==> config.mk <==
export PLATFORM = ihp-sg13g2
export DESIGN_NAME = sprite_draw_scheduler
export DESIGN_NICKNAME = d
export VERILOG_FILES = /design/src/rtl/sprite_draw_scheduler.sv
export SDC_FILE = /design/constraint.sdc
export NUM_CORES = 1
export LEC_CHECK = 0
export BUFFER_PORTS_ARGS = -buffer_cell sg13g2_buf_2
export CAP_MARGIN = 10
export CELL_PAD_IN_SITES_DETAIL_PLACEMENT = 1
export CELL_PAD_IN_SITES_GLOBAL_PLACEMENT = 1
export CORE_ASPECT_RATIO = 0.5
export CORE_MARGIN = 20
export CORE_UTILIZATION = 34
export CTS_CLUSTER_DIAMETER = 30
export DETAILED_ROUTE_END_ITERATION = 8
export GPL_TIMING_DRIVEN = 0
export PLACE_DENSITY_LB_ADDON = 0.1
export RECOVER_POWER = 25
export SYNTH_ARGS = -nofsm -noshare
export SYNTH_HDL_FRONTEND = slang
export SYNTH_SLANG_ARGS = --single-unit
export TNS_END_PERCENT = 50
==> constraint.sdc <==
create_clock -name clk -period 1.4 [get_ports clk]
set_clock_uncertainty 0.1 [all_clocks]
set_input_delay 0.28 -clock clk [delete_from_list [all_inputs] [get_ports clk]]
set_output_delay 0.28 -clock clk [all_outputs]
set_load 0.05 [all_outputs]
==> src/rtl/sprite_draw_scheduler.sv <==
// -----------------------------------------------------------------------------
// sprite_draw_scheduler
//
// Shares the single VGA adapter write port among NUM_SRC sprite plotters.
// On each frame_tick it takes a snapshot of the per-source redraw requests.
// It then grants each pending source in turn, lowest index first. While a
// source holds the grant, its x/y/colour/plot outputs are muxed onto the VGA
// port with no added latency. A watchdog aborts any grant that runs for
// GRANT_TIMEOUT cycles without a done pulse.
//
// Optional feature (macro SPRITE_DRAW_CLEAR_EN): after the snapshot, the whole
// 320x240 screen is swept with colour 0 before any source is granted.
//
// Parameters
//   NUM_SRC        number of sprite plotters (index 0 = highest priority)
//   GRANT_TIMEOUT  maximum number of cycles a single grant may last
//
// Ports
//   clk          system clock
//   resetn       synchronous active-low reset
//   frame_tick   one-cycle pulse marking the start of a frame redraw
//   req          per-source redraw request (level, sampled on frame_tick)
//   src_done     per-source done pulse from the plotter
//   src_x        flattened 9-bit x buses, source i at [9i+8:9i]
//   src_y        flattened 8-bit y buses, source i at [8i+7:8i]
//   src_colour   flattened 3-bit colour buses, source i at [3i+2:3i]
//   src_plot     per-source pixel write strobe
//   grant        one-hot enable back to the granted plotter
//   vga_x/y/colour/plot  VGA adapter write port
//   busy         high while a frame is being processed
//   frame_done   one-cycle pulse when all snapshot sources have been served
//   overrun      one-cycle pulse when frame_tick arrives while busy
//   timeout_err  sticky flag, set when any grant is aborted
// -----------------------------------------------------------------------------
module sprite_draw_scheduler #(
  parameter int NUM_SRC       = 4,
  parameter int GRANT_TIMEOUT = 1023
) (
  input  logic                 clk,
  input  logic                 resetn,
  input  logic                 frame_tick,
  input  logic [NUM_SRC-1:0]   req,
  input  logic [NUM_SRC-1:0]   src_done,
  input  logic [9*NUM_SRC-1:0] src_x,
  input  logic [8*NUM_SRC-1:0] src_y,
  input  logic [3*NUM_SRC-1:0] src_colour,
  input  logic [NUM_SRC-1:0]   src_plot,
  output logic [NUM_SRC-1:0]   grant,
  output logic [8:0]           vga_x,
  output logic [7:0]           vga_y,
  output logic [2:0]           vga_colour,
  output logic                 vga_plot,
  output logic                 busy,
  output logic                 frame_done,
  output logic                 overrun,
  output logic                 timeout_err
);

  localparam int IDX_W = (NUM_SRC > 1) ? $clog2(NUM_SRC) : 1;
  localparam int WD_W  = $clog2(GRANT_TIMEOUT + 1);
  // The watchdog counts grant cycles already completed. The grant is aborted
  // at the end of the cycle that would be grant cycle number GRANT_TIMEOUT.
  localparam logic [WD_W-1:0] WD_LAST = WD_W'(GRANT_TIMEOUT - 1);

`ifdef SPRITE_DRAW_CLEAR_EN
  localparam logic [8:0] CLR_X_LAST = 9'd319;
  localparam logic [7:0] CLR_Y_LAST = 8'd239;
`endif

  typedef enum logic [2:0] {
    S_IDLE,
`ifdef SPRITE_DRAW_CLEAR_EN
    S_CLEAR,
`endif
    S_SCAN,
    S_GRANT,
    S_DONE
  } state_t;

  state_t             state, state_nxt;
  logic [NUM_SRC-1:0] pending;
  logic [IDX_W-1:0]   sel;         // index of the currently granted source
  logic [IDX_W-1:0]   first_idx;   // lowest set bit of pending
  logic [WD_W-1:0]    wd;
  logic               sel_done;
  logic               wd_expired;

`ifdef SPRITE_DRAW_CLEAR_EN
  logic [8:0] clr_x;
  logic [7:0] clr_y;
  logic       clr_last;
  assign clr_last = (clr_x == CLR_X_LAST) && (clr_y == CLR_Y_LAST);
`endif

  // Priority encoder: the loop runs downward, so the lowest set index is the
  // one assigned last and it wins.
  always_comb begin
    // NOTE: every variable written in a combinational block gets a default
    // first, so no path leaves it unassigned and no latch is inferred.
    first_idx = '0;
    for (int i = NUM_SRC - 1; i >= 0; i--) begin
      if (pending[i]) first_idx = IDX_W'(i);
    end
  end

  // Done pulses from sources that do not hold the grant are ignored.
  assign sel_done   = src_done[sel];
  assign wd_expired = (wd == WD_LAST) && !sel_done;

  // Next-state logic
  always_comb begin
    state_nxt = state;
    unique case (state)
      S_IDLE: begin
        if (frame_tick) begin
`ifdef SPRITE_DRAW_CLEAR_EN
          state_nxt = S_CLEAR;
`else
          state_nxt = S_SCAN;
`endif
        end
      end
`ifdef SPRITE_DRAW_CLEAR_EN
      S_CLEAR: if (clr_last) state_nxt = S_SCAN;
`endif
      S_SCAN:  state_nxt = (pending == '0) ? S_DONE : S_GRANT;
      S_GRANT: if (sel_done || wd_expired) state_nxt = S_SCAN;
      S_DONE:  state_nxt = S_IDLE;
      default: state_nxt = S_IDLE;
    endcase
  end

  // Sequential state
  always_ff @(posedge clk) begin
    // NOTE: reset is synchronous to clk. All state is cleared through this
    // branch, and all of it is made of plain flops, so no memory is left
    // without a reset.
    if (!resetn) begin
      state       <= S_IDLE;
      pending     <= '0;
      sel         <= '0;
      wd          <= '0;
      timeout_err <= 1'b0;
`ifdef SPRITE_DRAW_CLEAR_EN
      clr_x       <= '0;
      clr_y       <= '0;
`endif
    end else begin
      // NOTE: non-blocking assignments throughout the clocked block, so every
      // register samples the values from before the edge.
      state <= state_nxt;
      unique case (state)
        S_IDLE: begin
          if (frame_tick) pending <= req;
`ifdef SPRITE_DRAW_CLEAR_EN
          clr_x <= '0;
          clr_y <= '0;
`endif
        end
`ifdef SPRITE_DRAW_CLEAR_EN
        S_CLEAR: begin
          if (clr_x == CLR_X_LAST) begin
            clr_x <= '0;
            clr_y <= clr_y + 8'd1;
          end else begin
            clr_x <= clr_x + 9'd1;
          end
        end
`endif
        S_SCAN: begin
          sel <= first_idx;
          wd  <= '0;
        end
        S_GRANT: begin
          wd <= wd + WD_W'(1);
          if (sel_done || wd_expired) pending[sel] <= 1'b0;
          if (wd_expired) timeout_err <= 1'b1;
        end
        default: ;
      endcase
    end
  end

  // Outputs
  always_comb begin
    grant      = '0;
    vga_x      = '0;
    vga_y      = '0;
    vga_colour = '0;
    vga_plot   = 1'b0;
    if (state == S_GRANT) begin
      grant[sel] = 1'b1;
      vga_x      = src_x[9*sel +: 9];
      vga_y      = src_y[8*sel +: 8];
      vga_colour = src_colour[3*sel +: 3];
      vga_plot   = src_plot[sel];
    end
`ifdef SPRITE_DRAW_CLEAR_EN
    if (state == S_CLEAR) begin
      vga_x    = clr_x;
      vga_y    = clr_y;
      vga_plot = 1'b1;
    end
`endif
  end

  assign busy       = (state != S_IDLE);
  assign frame_done = (state == S_DONE);
  assign overrun    = frame_tick && busy;

endmodule

Word level (Yosys, flattened, before mapping)
Index checks and enable logic that the tools add are counted.

storage, ports and cells
  latch bits = 0
  output and inout port bits = 29
  memories = 0
  flip-flop bits (word level) = 20
  bits in writable memories = 0
  word-level logic and storage cells = 57
  bits in read-only memories = 0

operators by class
  multipliers = 2
  bitwise logic cells = 2
  div/mod/pow operators = 0
  $add $sub $neg = 1
  shift-type cells = 3
  equal/unequal tests = 6
  reductions and logical operators = 13
  magnitude comparators = 2
  multiplexer cells = 23

operators with widths
  cell                     number
  $shiftx A36 B7 Y9        1
  $shiftx A32 B6 Y8        1
  $pmux W10 S2             1
  $mux W4                  3
  $shiftx A12 B5 Y3        1
  $add A10 B1 Y10 const B  1
  $eq A10 B10 Y1 const B   1
  $mux W3                  3
  $mux W9                  1
  $pmux W3 S3              1
  $mux W2                  4
  $mux W8                  1
  $pmux W4 S2              1
  $eq A3 B2 Y1 const B     2
  $mul A4 B2 Y6 const A    1
  $mux W1                  5
  $and A4 B4 Y4            1
  $bmux W1 S2              2
  $logic_not A4 Y1         1
  $mul A2 B2 Y4 const A    1
  $ne A2 B2 Y1 const B     2
  $not A4 Y4               1
  $reduce_and A2 Y1        2
  $reduce_bool A2 Y1       2
  other kinds (10)         12

Longest topological paths before layout
Gate-level depths: netlist of run 1.

  depth in word-level cells = 8
  gate-level depth with buffers = 6
  mapped depth without buffers = 4

Worst setup path after synthesis of run 1
OpenSTA, ideal clock, no wires.

  kind = register to output
  start point = reg sel[0]
  end point = out vga_colour[0]
  data arrival time = 0.930 ns
  cell stages (with the launch flop) = 5
  required time = 1.020 ns
  path slack = 0.090 ns
  cells stage by stage = dfrbpq_1 > buf_8 > buf_2 > mux4_1 > and2_1

between the ends
  longest elaborated chain between the ends = 3

RTL lines
  item                      RTL line  RTL
  start: declaration        82        logic [IDX_W-1:0] sel;
  start signal: assignment  171       sel <= first_idx;
  $mul A2 B2 Y4             195       vga_colour = src_colour[3*sel +: 3];
  $shiftx A12 B5 Y3         195
  $mux W3                   191       if (state == S_GRANT) begin
  end: declaration          51        output logic [2:0] vga_colour,

No other way between the ends.

Worst setup path after layout of run 1
  start point = reg sel[0]
  end point = out vga_y[4]

between the ends
  longest elaborated chain between the ends = 2

RTL lines
  item               RTL line  RTL
  $shiftx A32 B6 Y8  194       vga_y = src_y[8*sel +: 8];
  $mux W8            191
  end: declaration   50        output logic [7:0] vga_y,

No other way between the ends.

==> results of run 1 <==
[report_power, final]
group / total, mW / internal (mW) / switching, mW
clock network: 0.265 / 0.134 / 0.132
registers: 0.788 / 0.771 / 0.0168
logic: 0.727 / 0.412 / 0.315
total: 1.78 / 1.32 / 0.463
[worst max-delay path by stage]
stage	to	slack (ns)	start
finish	vga_y[4]	-0.04	sel[0]
global route	grant[1]	-0.13	state[1]
CTS	vga_colour[1]	-0.007	state[0]
detailed placement	vga_y[1]	-0.28	state[1]
global placement	vga_y[3]	-0.08	state[0]
floorplan	vga_colour[0]	0.09	sel[0]
[kinds of logic after synthesis]
group           Yosys count  share of synthesized area (%)
xor+xnor                  1                         0.4603
flops                    19                          29.52
compound gates           27                          7.939
simple gates             92                          26.76
buf+inv                  23                          5.639
other cells               1                         0.2302
mux                      28                          29.46
[flip-flops by register name, indices dropped and copies added (netlist names)]
register,count
timeout_err,1
sel,2
wd,10
state,2
pending,4
[per-layer routing]
layer	track usage (%)	vias to the layer above
Metal3	13.36	39
Metal4	0.04694	2
Metal2	21.59	1049
Metal5	0	-
Metal1	-	1062
[layout make-up]
| type | instances | area (µm²) | area share, % |
|---|---|---|---|
| multi-input cells | 148 | 2059 | 37.61 |
| repair buffers | 155 | 1994 | 36.41 |
| flip-flops and latches | 19 | 938.0 | 17.13 |
| plain buffers | 11 | 214.1 | 3.910 |
| tie cells | 19 | 137.9 | 2.518 |
| clock buffers | 5 | 72.58 | 1.325 |
| inverters | 10 | 54.43 | 0.9940 |
| clock inverters | 1 | 5.443 | 0.09940 |
[tightest hold or removal path, stage by stage, from the launching register on]
cell and delay (ns):
sg13g2_dfrbpq_1 0.18, sg13g2_inv_1 0.03, sg13g2_a21oi_1 0.05
[through the flow]
step,TNS (ns),hold slack (ns),total power [mW]
finish,-0.6794,0.1946,1.780
global route,-1.864,0.2154,1.839
CTS,-0.04492,0.2062,1.701
detailed placement,-5.050,0.1926,1.309
global placement,-1.490,0.1853,1.279
floorplan,0,0.1950,1.116
[Yosys cell counts, drive strengths merged]
cell type	number
a21o	1
a21oi	16
a22oi	1
and2	24
buf	13
dfrbpq	19
inv	10
mux2	7
mux4	21
nand2	8
nand2b	8
nand3	8
nand3b	5
nand4	1
nor2	12
nor2b	3
nor3	7
nor4	5
o21ai	9
or2	9
or3	1
or4	1
tiehi	1
xnor2	1
[timing repair]
item                                    4_1_cts  5_1_grt
endpoints found under the setup margin       30       26
hold buffers                                  0        0
resized for setup                            93       19
setup buffers                                14        5
pin swaps                                    13        6
==> summary.txt, run 1 <==
Route
  • Post-detailed-route count of antenna-violating nets: 0
  • Routed Metal2 length: between 7 and 8 mm
  • DRC errors left: 0
  • Highest Signal Layer: Metal5
  • Metal4 routed WL: about 170 µm
  • Drt pass-1 iters: 4
  • Detailed-route via count: 2152
  • Initial DRC count: 134
  • Via-to-Cell Ratio: approximately 5.8
  • Final Routed Wirelength: between 10 and 15 mm
  • Post-DR wirelength/cell: between 30 and 40 µm
  • Metal3 wire length: roughly 5.9 mm

Timing
  • Total of endpoints with negative setup slack in the final report: 25
  • Setup repair after global routing missed its margin: yes
  • Post-layout min period: 1.443 ns
  • Maximum operating frequency: a little under 0.7 GHz
  • Final worst-path cycle share: 103.1%
  • Number of max-fanout violations in the final report: 0
  • Final hold violations: 0
  • Setup slack of the critical path after layout: -0.04314 ns
  • Worst Max-Slew Pin Slew: ~0.35 ns
  • Final Slew Violations: 0
  • Normalized max-slew margin: between 80% and 90%

Die
  • Tap Count: 0
  • Die Y: roughly 110 µm
  • Horizontal die dimension: ~180 µm
  • Core footprint: around 0.0087 mm²
  • Number of rows created at floorplan: 17
  • Total die area: around 0.019 mm²
  • I/O pin count: between 100 and 150
  • Initial Util: 36.13%

Power
  • Leakage power: 221.1 nW
  • Max IR drop VDD: 5.360 mV
  • Power density over the cells: roughly 330 mW/mm²

Min path
  • Start point of the worst hold path: timeout_err
  • Worst hold path type: register to register
  • Number of cells on the worst hold path: 2
  • Capture endpoint of the worst hold path: timeout_err

Worst setup path
  • Worst Path Arrival: 1.06 ns
  • R2r startpoint: wd[5]
  • Count of cell instances traversed by the critical path: 6
  • Logic depth of the worst register-to-register path: 4
  • Kind of cell adding the most delay to the critical path: buffers and inverters
  • Setup slack of the worst register-to-register path: ~0.090 ns
  • Startpoint Class: register
  • CP max stage delay: 0.25 ns
  • Crit Path Max Fanout: 8
  • Buffering stage count on the worst path with inverters included: 4
  • Cell-by-cell trace of the critical path: buf_8 -> buf_16 -> buf_16 -> mux4_1 -> and2_1 -> buf_8
  • Worst reg2reg endpoint: pending[2]
  • Crit path required time: ~1.0 ns
  • Worst path slowest cell: sg13g2_mux4_1
  • Category of the worst setup path capture point: primary output
  • Kind of critical path: register to primary output

Synth
  • Area share of the largest cell type after synthesis: roughly 30%
  • Leading post-synthesis cells by cell area: sg13g2_dfrbpq_1 (30%), sg13g2_mux4_1 (25%), sg13g2_and2_1 (6.9%), sg13g2_a21oi_1 (4.6%), sg13g2_mux2_1 (3.5%)
  • Post-synth top area cell: sg13g2_dfrbpq_1
  • Syn_area_per_cell: between 15 and 20 µm²
  • Post-synthesis instance total: about 190
  • Synth warn: 1
  • Sequential-to-total area share from yosys stat: about 30%
  • Number of storage elements in the synthesis netlist: 19
  • Synth unique cells: 29
  • Post-synthesis instance area: around 0.0032 mm²

GRT
  • Via count of the first global-routing pass: approximately 2200
  • Global-route wire length before repair: 18.28 mm
  • Global-route total usage across every layer: about 8.5%
  • Number of antenna violations at the first check in global routing: 0
  • Largest net degree at the start of global routing: 9
  • Total congestion overflow after global routing: 0

Status
  • Run status: finished with violations
  • Violations in the final reports: setup timing

Place
  • Total placed cells including tap cells: between 300 and 400
  • Instance area after placement: ~0.0045 mm²
  • Worst-case setup slack after placement: -0.2786 ns
  • Routability Congestion: around 0.63
  • DPL Wire Length: slightly below 10 mm
  • Port bufs: between 100 and 150

CTS
  • Clock transition time at the flip-flop clock pins of the worst setup and hold paths: about 0.040 ns
  • Number of clock sinks: 19
  • H-tree depth: 2
  • TritonCTS clock tree: done
  • Clock tree root driver cell: sg13g2_buf_4
  • Maximum buffer depth of the clock tree: 2
  • Number of clock buffers inserted by TritonCTS: 5
  • Worst skew pair latency: ~0.19 ns

Final layout
  • Number of fill cells: roughly 580
  • Post-Layout Cell Count: 368
  • Cell area after layout: 0.005476 mm²
  • N_diodes: 0
  • Most frequent standard cell in the layout excluding fill and tap cells: sg13g2_buf_2
  • Share of post-route cells with drive strength above 1: about 45%
  • Fin nets: ~460
  • Area overhead of the layout relative to synthesis: 73.65%
  • Highest-count cells in the layout ignoring fill and taps: sg13g2_buf_2 (104), sg13g2_buf_8 (35), sg13g2_mux4_1 (21), sg13g2_and2_1 (20)
  • Core Util, Final: around 63%

Flow run
  • Max Cap Viol: 0
Note: power is estimated with default switching activity, not from simulation.
==> inputs of run 2 (changes only) <==
Settings changed: CORE_UTILIZATION 34 to 30, CTS_CLUSTER_SIZE from default to 7.
Clock period 1.4 ns to 1.2 ns, I/O delays scaled along.
==> summary.txt, run 2 (synthesis gave the netlist of run 1 again) <==
Status
  • Run status: finished with violations
  • Violations in the final reports: setup timing

CTS
  • Number of clock sinks: 19
  • H-tree depth: 2
  • Worst skew pair latency: around 0.14 ns
  • Maximum buffer depth of the clock tree: 2
  • Clock transition time at the flip-flop clock pins of the worst setup and hold paths: roughly 0.03 ns
  • TritonCTS clock tree: done
  • Clock tree root driver cell: sg13g2_buf_8
  • Number of clock buffers inserted by TritonCTS: 5
  • Number of buffers inserted for hold repair after clock tree synthesis: 0

Timing
  • Maximum operating frequency: around 0.75 GHz
  • Final worst-path cycle share: 111.6%
  • Final Slew Violations: 0
  • Worst Max-Slew Pin Slew: ~0.32 ns
  • Setup_tns: -3.180 ns
  • Post-layout min period: 1.339 ns
  • Number of max-fanout violations in the final report: 0
  • Setup repair after global routing missed its margin: yes
  • Final hold violations: 0
  • Normalized max-slew margin: around 87%
  • Setup slack of the critical path after layout: -0.1387 ns
  • Total of endpoints with negative setup slack in the final report: 35

Worst setup path
  • Category of the worst setup path capture point: primary output
  • CP max stage delay: around 0.19 ns
  • Kind of critical path: register to primary output
  • Kind of cell adding the most delay to the critical path: buffers and inverters
  • Buffering stage count on the worst path with inverters included: 5
  • Worst path slowest cell: sg13g2_dfrbpq_2
  • R2r startpoint: wd[3]
  • Setup slack of the worst register-to-register path: -0.09 ns
  • Logic depth of the worst register-to-register path: 4
  • Worst Path Arrival: 1.00 ns
  • Count of cell instances traversed by the critical path: 7
  • Cell-by-cell trace of the critical path: buf_8 -> buf_16 -> nor2b_2 -> buf_2 -> buf_8 -> and2_1 -> buf_8
  • Crit path required time: about 0.86 ns
  • Worst reg2reg endpoint: wd[7]
  • Crit Path Max Fanout: 8
  • Startpoint Class: register
  • Most prevalent standard cell on the critical path: sg13g2_buf_8

Min path
  • Capture endpoint of the worst hold path: timeout_err
  • Start point of the worst hold path: timeout_err
  • Worst hold path type: register to register
  • Number of cells on the worst hold path: 2

GRT
  • Total congestion overflow after global routing: 0
  • Global-route total usage across every layer: under 10%
  • Global-route wire length before repair: 17.15 mm
  • Largest net degree at the start of global routing: 9
  • Via count of the first global-routing pass: roughly 2200
  • Number of antenna violations at the first check in global routing: 0

Final layout
  • Share of post-route cells with drive strength above 1: about 47%
  • Registers with the most flip-flops: wd: 10 flops, pending: 4 flops
  • Multi-input combinational cell area: between 0.002 and 0.0025 mm²
  • Highest-count cells in the layout ignoring fill and taps: sg13g2_buf_2 (99), sg13g2_buf_8 (45), sg13g2_buf_1 (22), sg13g2_mux4_1 (21)
  • N_diodes: 0
  • FF/Latch Area: around 950 µm²
  • Post-Layout Cell Count: roughly 370
  • Cell area after layout: 0.005599 mm²
  • Biggest register: wd
  • Most frequent standard cell in the layout excluding fill and tap cells: sg13g2_buf_2
  • Flip-flop count of the largest register, all copies and words added: 10
  • Area overhead of the layout relative to synthesis: 77.56%
  • Fin nets: around 470
  • Number of fill cells: around 660

Die
  • Core footprint: ~0.0098 mm²
  • Total die area: 0.02081 mm²
  • Tap Count: 0
  • I/O pin count: 124
  • Die Y: 112.5 µm
  • Number of rows created at floorplan: 18
  • Horizontal die dimension: about 180 µm
  • Initial Util: between 30% and 40%

Place
  • Port bufs: between 100 and 150
  • Instance area after placement: about 0.0045 mm²
  • DPL Wire Length: 9.766 mm
  • Total placed cells including tap cells: roughly 350
  • Routability Congestion: between 0.5 and 0.6
  • Worst-case setup slack after placement: -0.4968 ns

Route
  • DRC errors left: 0
  • Post-detailed-route count of antenna-violating nets: 0
  • Via-to-Cell Ratio: around 5.4
  • Initial DRC count: 76
  • Drt pass-1 iters: 4
  • Detailed-route via count: between 2000 and 2500
  • Post-DR wirelength/cell: about 33 µm
  • Final Routed Wirelength: 12.37 mm

Power
  • Max IR drop VDD: ~6.6 mV
  • Power density over the cells: around 400 mW/mm²
  • Leakage power: approximately 290 nW

Flow run
  • Max Cap Viol: 0
## run 2: changes by cell type in the layout (fill, tap and decap cells not counted), sizes merged
| cell | previous run | this run |
|---|---|---|
| buf | 171 | 175 |
## run 2: metal layers
metal / routed length (µm) / vias up / global-route usage, %
Metal3: 5873 / 16 / 12.71
Metal4: 75 / 0 / 0
Metal2: 6424 / 933 / 18.23
Metal1: - / 1067 / -
Metal5: 0 / - / 0
## run 2: area by class of cell
type                    instances  share of cell area (%)
plain buffers                  11                   3.500
flip-flops and latches         19                   16.88
clock buffers                   5                   2.106
inverters                      10                   1.005
clock inverters                 1                 0.09721
repair buffers                159                   36.78
tie cells                      19                   2.463
multi-input cells             148                   37.17
## run 2: what timing repair did
| item | in CTS | in global routing |
|---|---|---|
| gates resized for setup | 109 | 24 |
| cloned | 0 | 0 |
| pin swaps | 7 | 10 |
| setup endpoints to repair | 43 | 42 |
| setup buffers | 13 | 11 |
## run 2: power by group
part,internal [mW],switching [mW]
combinational,0.491,0.349
sequential,0.904,0.0236
clock,0.309,0.180
total,1.70,0.552
## run 2: metrics by stage
step / power, mW / util, % / hold slack (ns)
3_3_place_gp: 1.497 / 44.81 / 0.1828
3_5_place_dp: 1.531 / 45.77 / 0.1850
4_1_cts: 2.216 / 55.09 / 0.1942
5_1_grt: 2.348 / 56.96 / 0.2174
6_report: 2.257 / 56.96 / 0.1883
2_1_floorplan: 1.302 / - / 0.1950
## run 2: tightest hold or removal path, stage by stage (launching register included)
cell and delay (ns):
sg13g2_dfrbpq_1 0.17, sg13g2_inv_1 0.03, sg13g2_a21oi_1 0.05
## run 2: worst max path at each step
stage / startpoint / endpoint
final: state[0] / vga_x[1]
after global routing: state[0] / vga_x[4]
after CTS: state[1] / grant[0]
after detailed placement: state[1] / vga_y[7]
after global placement: state[0] / vga_x[6]
after floorplan: sel[0] / vga_x[1]
==> inputs of run 3 (changes only) <==
--- a/config.mk
+++ b/config.mk
@@ -6,14 +6,13 @@
 export NUM_CORES = 1
 export LEC_CHECK = 0
-export BUFFER_PORTS_ARGS = -buffer_cell sg13g2_buf_2
 export CAP_MARGIN = 10
 export CELL_PAD_IN_SITES_DETAIL_PLACEMENT = 1
 export CELL_PAD_IN_SITES_GLOBAL_PLACEMENT = 1
-export CORE_ASPECT_RATIO = 0.5
 export CORE_MARGIN = 20
-export CORE_UTILIZATION = 30
+export CORE_UTILIZATION = 42
 export CTS_CLUSTER_DIAMETER = 30
 export CTS_CLUSTER_SIZE = 7
 export DETAILED_ROUTE_END_ITERATION = 8
+export DONT_BUFFER_PORTS = 1
 export GPL_TIMING_DRIVEN = 0
 export PLACE_DENSITY_LB_ADDON = 0.1
==> constraint.sdc (replaced) <==
create_clock -name clk -period 1.2 [get_ports clk]
set_clock_uncertainty 0.1 [all_clocks]
set_input_delay 0.12 -clock clk [delete_from_list [all_inputs] [get_ports clk]]
set_output_delay 0.12 -clock clk [all_outputs]
set_load 0.05 [all_outputs]
==> summary.txt, run 3 (synthesis gave the netlist of run 1 again) <==
GRT
  • Number of antenna violations at the first check in global routing: 0
  • Global-route wire length before repair: ~14 mm
  • Largest net degree at the start of global routing: 11
  • Via count of the first global-routing pass: roughly 1600
  • Global-route total usage across every layer: under 10%
  • Total congestion overflow after global routing: 0

Route
  • Metal3 wire length: ~5.4 mm
  • Metal4 routed WL: 154 µm
  • Via-to-Cell Ratio: about 6.7
  • Post-detailed-route count of antenna-violating nets: 0
  • Initial DRC count: around 100
  • Routed Metal2 length: approximately 5.3 mm
  • Highest Signal Layer: Metal5
  • Final Routed Wirelength: roughly 11 mm
  • DRC errors left: 0
  • Drt pass-1 iters: 4
  • Detailed-route via count: roughly 1700
  • Post-DR wirelength/cell: approximately 43 µm

Power
  • Reported net switching power: about 0.47 mW
  • Clk pwr share: 16.3%
  • Register share of total power: roughly half
  • Max IR drop VDD: around 2.6 mV
  • Design internal power: roughly 1.4 mW
  • Power density over the cells: ~450 mW/mm²
  • Leakage power: roughly 200 nW
  • Switching share of power: between 20% and 30%
  • Overall power: around 1.9 mW
  • Combinational share of power: 34.0%

Worst setup path
  • Crit Path Max Fanout: 4
  • Startpoint Class: register
  • Kind of critical path: register to primary output
  • Crit path required time: a little under 1 ns
  • Worst path slowest cell: sg13g2_dfrbpq_2
  • Worst Path Arrival: 1.08 ns
  • Category of the worst setup path capture point: primary output
  • CP max stage delay: around 0.20 ns
  • Cell-by-cell trace of the critical path: buf_8 -> buf_16 -> nor2b_2 -> buf_2 -> nand3b_1 -> inv_2

Final layout
  • Number of fill cells: 465
  • Most frequent standard cell in the layout excluding fill and tap cells: sg13g2_and2_2
  • Biggest register: wd
  • Post-Layout Cell Count: 250
  • Fin nets: between 300 and 400
  • Registers with the most flip-flops: wd: 10 flops, pending: 4 flops
  • Area overhead of the layout relative to synthesis: 30.67%
  • N_diodes: 0
  • Share of post-route cells with drive strength above 1: 32.00%
  • Flip-flop count of the largest register, all copies and words added: 10
  • Cell area after layout: about 0.004 mm²
  • Core Util, Final: a little under three fifths
  • Highest-count cells in the layout ignoring fill and taps: sg13g2_and2_2 (23), sg13g2_mux4_1 (21), sg13g2_tiehi (19), sg13g2_buf_1 (17)

Place
  • Port bufs: 0
  • Instance area after placement: between 0.003 and 0.004 mm²
  • Total placed cells including tap cells: 219
  • Worst-case setup slack after placement: -0.3050 ns
  • DPL Wire Length: just under 8 mm
  • Routability Congestion: about 0.67

Die
  • Horizontal die dimension: 126.7 µm
  • Number of rows created at floorplan: 22
  • Die Y: roughly 130 µm
  • I/O pin count: about 120
  • Core footprint: ~0.007 mm²
  • Initial Util: between 40 and 50%
  • Total die area: between 0.015 and 0.02 mm²
  • Tap Count: 0

Timing
  • Min Hold Slack: approximately 0.023 ns
  • Final hold violations: 0
  • Setup slack of the critical path after layout: -0.09501 ns
  • Post-layout min period: 1.295 ns
  • Setup repair after global routing missed its margin: yes
  • Normalized max-slew margin: 88.87%
  • Total of endpoints with negative setup slack in the final report: 29
  • Number of max-fanout violations in the final report: 0
  • Maximum operating frequency: slightly below 0.8 GHz
  • Final Slew Violations: 0
  • Final worst-path cycle share: 107.9%
  • Worst Max-Slew Pin Slew: 0.2791 ns
  • Setup_tns: -1.620 ns

Min path
  • Worst hold path type: input port to register

CTS
  • Number of clock buffers inserted by TritonCTS: 5
  • Number of clock sinks: 19
  • Worst skew pair latency: about 0.19 ns
  • Clock tree root driver cell: sg13g2_buf_4
  • TritonCTS clock tree: done
  • H-tree depth: 2
  • Maximum buffer depth of the clock tree: 2
  • Clock transition time at the flip-flop clock pins of the worst setup and hold paths: about 0.04 ns

Status
  • Violations in the final reports: setup timing
  • Run status: finished with violations

Flow run
  • Max Cap Viol: 0
-- run 3: power groups by stage --
stage	Sequential, mW	Clock, mW	Combinational [mW]
floorplan	0.920	0	0.382
finish	0.921	0.301	0.630
CTS	0.918	0.309	0.551
global placement	0.924	0	0.432
detailed placement	0.925	0	0.457
global route	0.924	0.335	0.663
-- run 3: timing repair --
action / in CTS / in global routing
resized for setup: 70 / 30
cloned: 0 / 0
setup endpoints to repair: 39 / 40
hold buffers: 1 / 0
hold endpoints to repair: 6 / 0
pin swaps: 13 / 4
setup buffers: 15 / 6
-- run 3: path summary, 6_finish.rpt --
kind,from,end,slack [ns],depth (start not counted)
worst max-delay path,state[1],grant[2],-0.1,6
worst min-delay path,resetn,wd[8],0.02,3
worst max register to register,state[1],pending[0],-0.03,9
worst min register to register,wd[3],wd[3],0.23,2
-- run 3: final cells by class --
class                   count  area [µm²]  share of cell area (%)
tie cells                  19       137.9                   3.347
inverters                  10       63.50                   1.541
flip-flops and latches     19       941.7                   22.85
repair buffers             35       549.8                   13.34
plain buffers              13       217.7                   5.284
clock inverters             1       5.443                  0.1321
multi-input cells         148        2132                   51.74
clock buffers               5       72.58                   1.761
-- run 3: worst max-delay path: cells and delay by family (launching register included) --
kind          cells  cell delay [ns]
flops             1             0.20
buf+inv           4             0.41
simple gates      2             0.28
-- run 3: routing by layer --
layer   vias to the layer above  GRT usage [%]
Metal1                      827              -
Metal2                      822          19.20
Metal3                       30          13.13
Metal4                        2              0
Metal5                        -              0
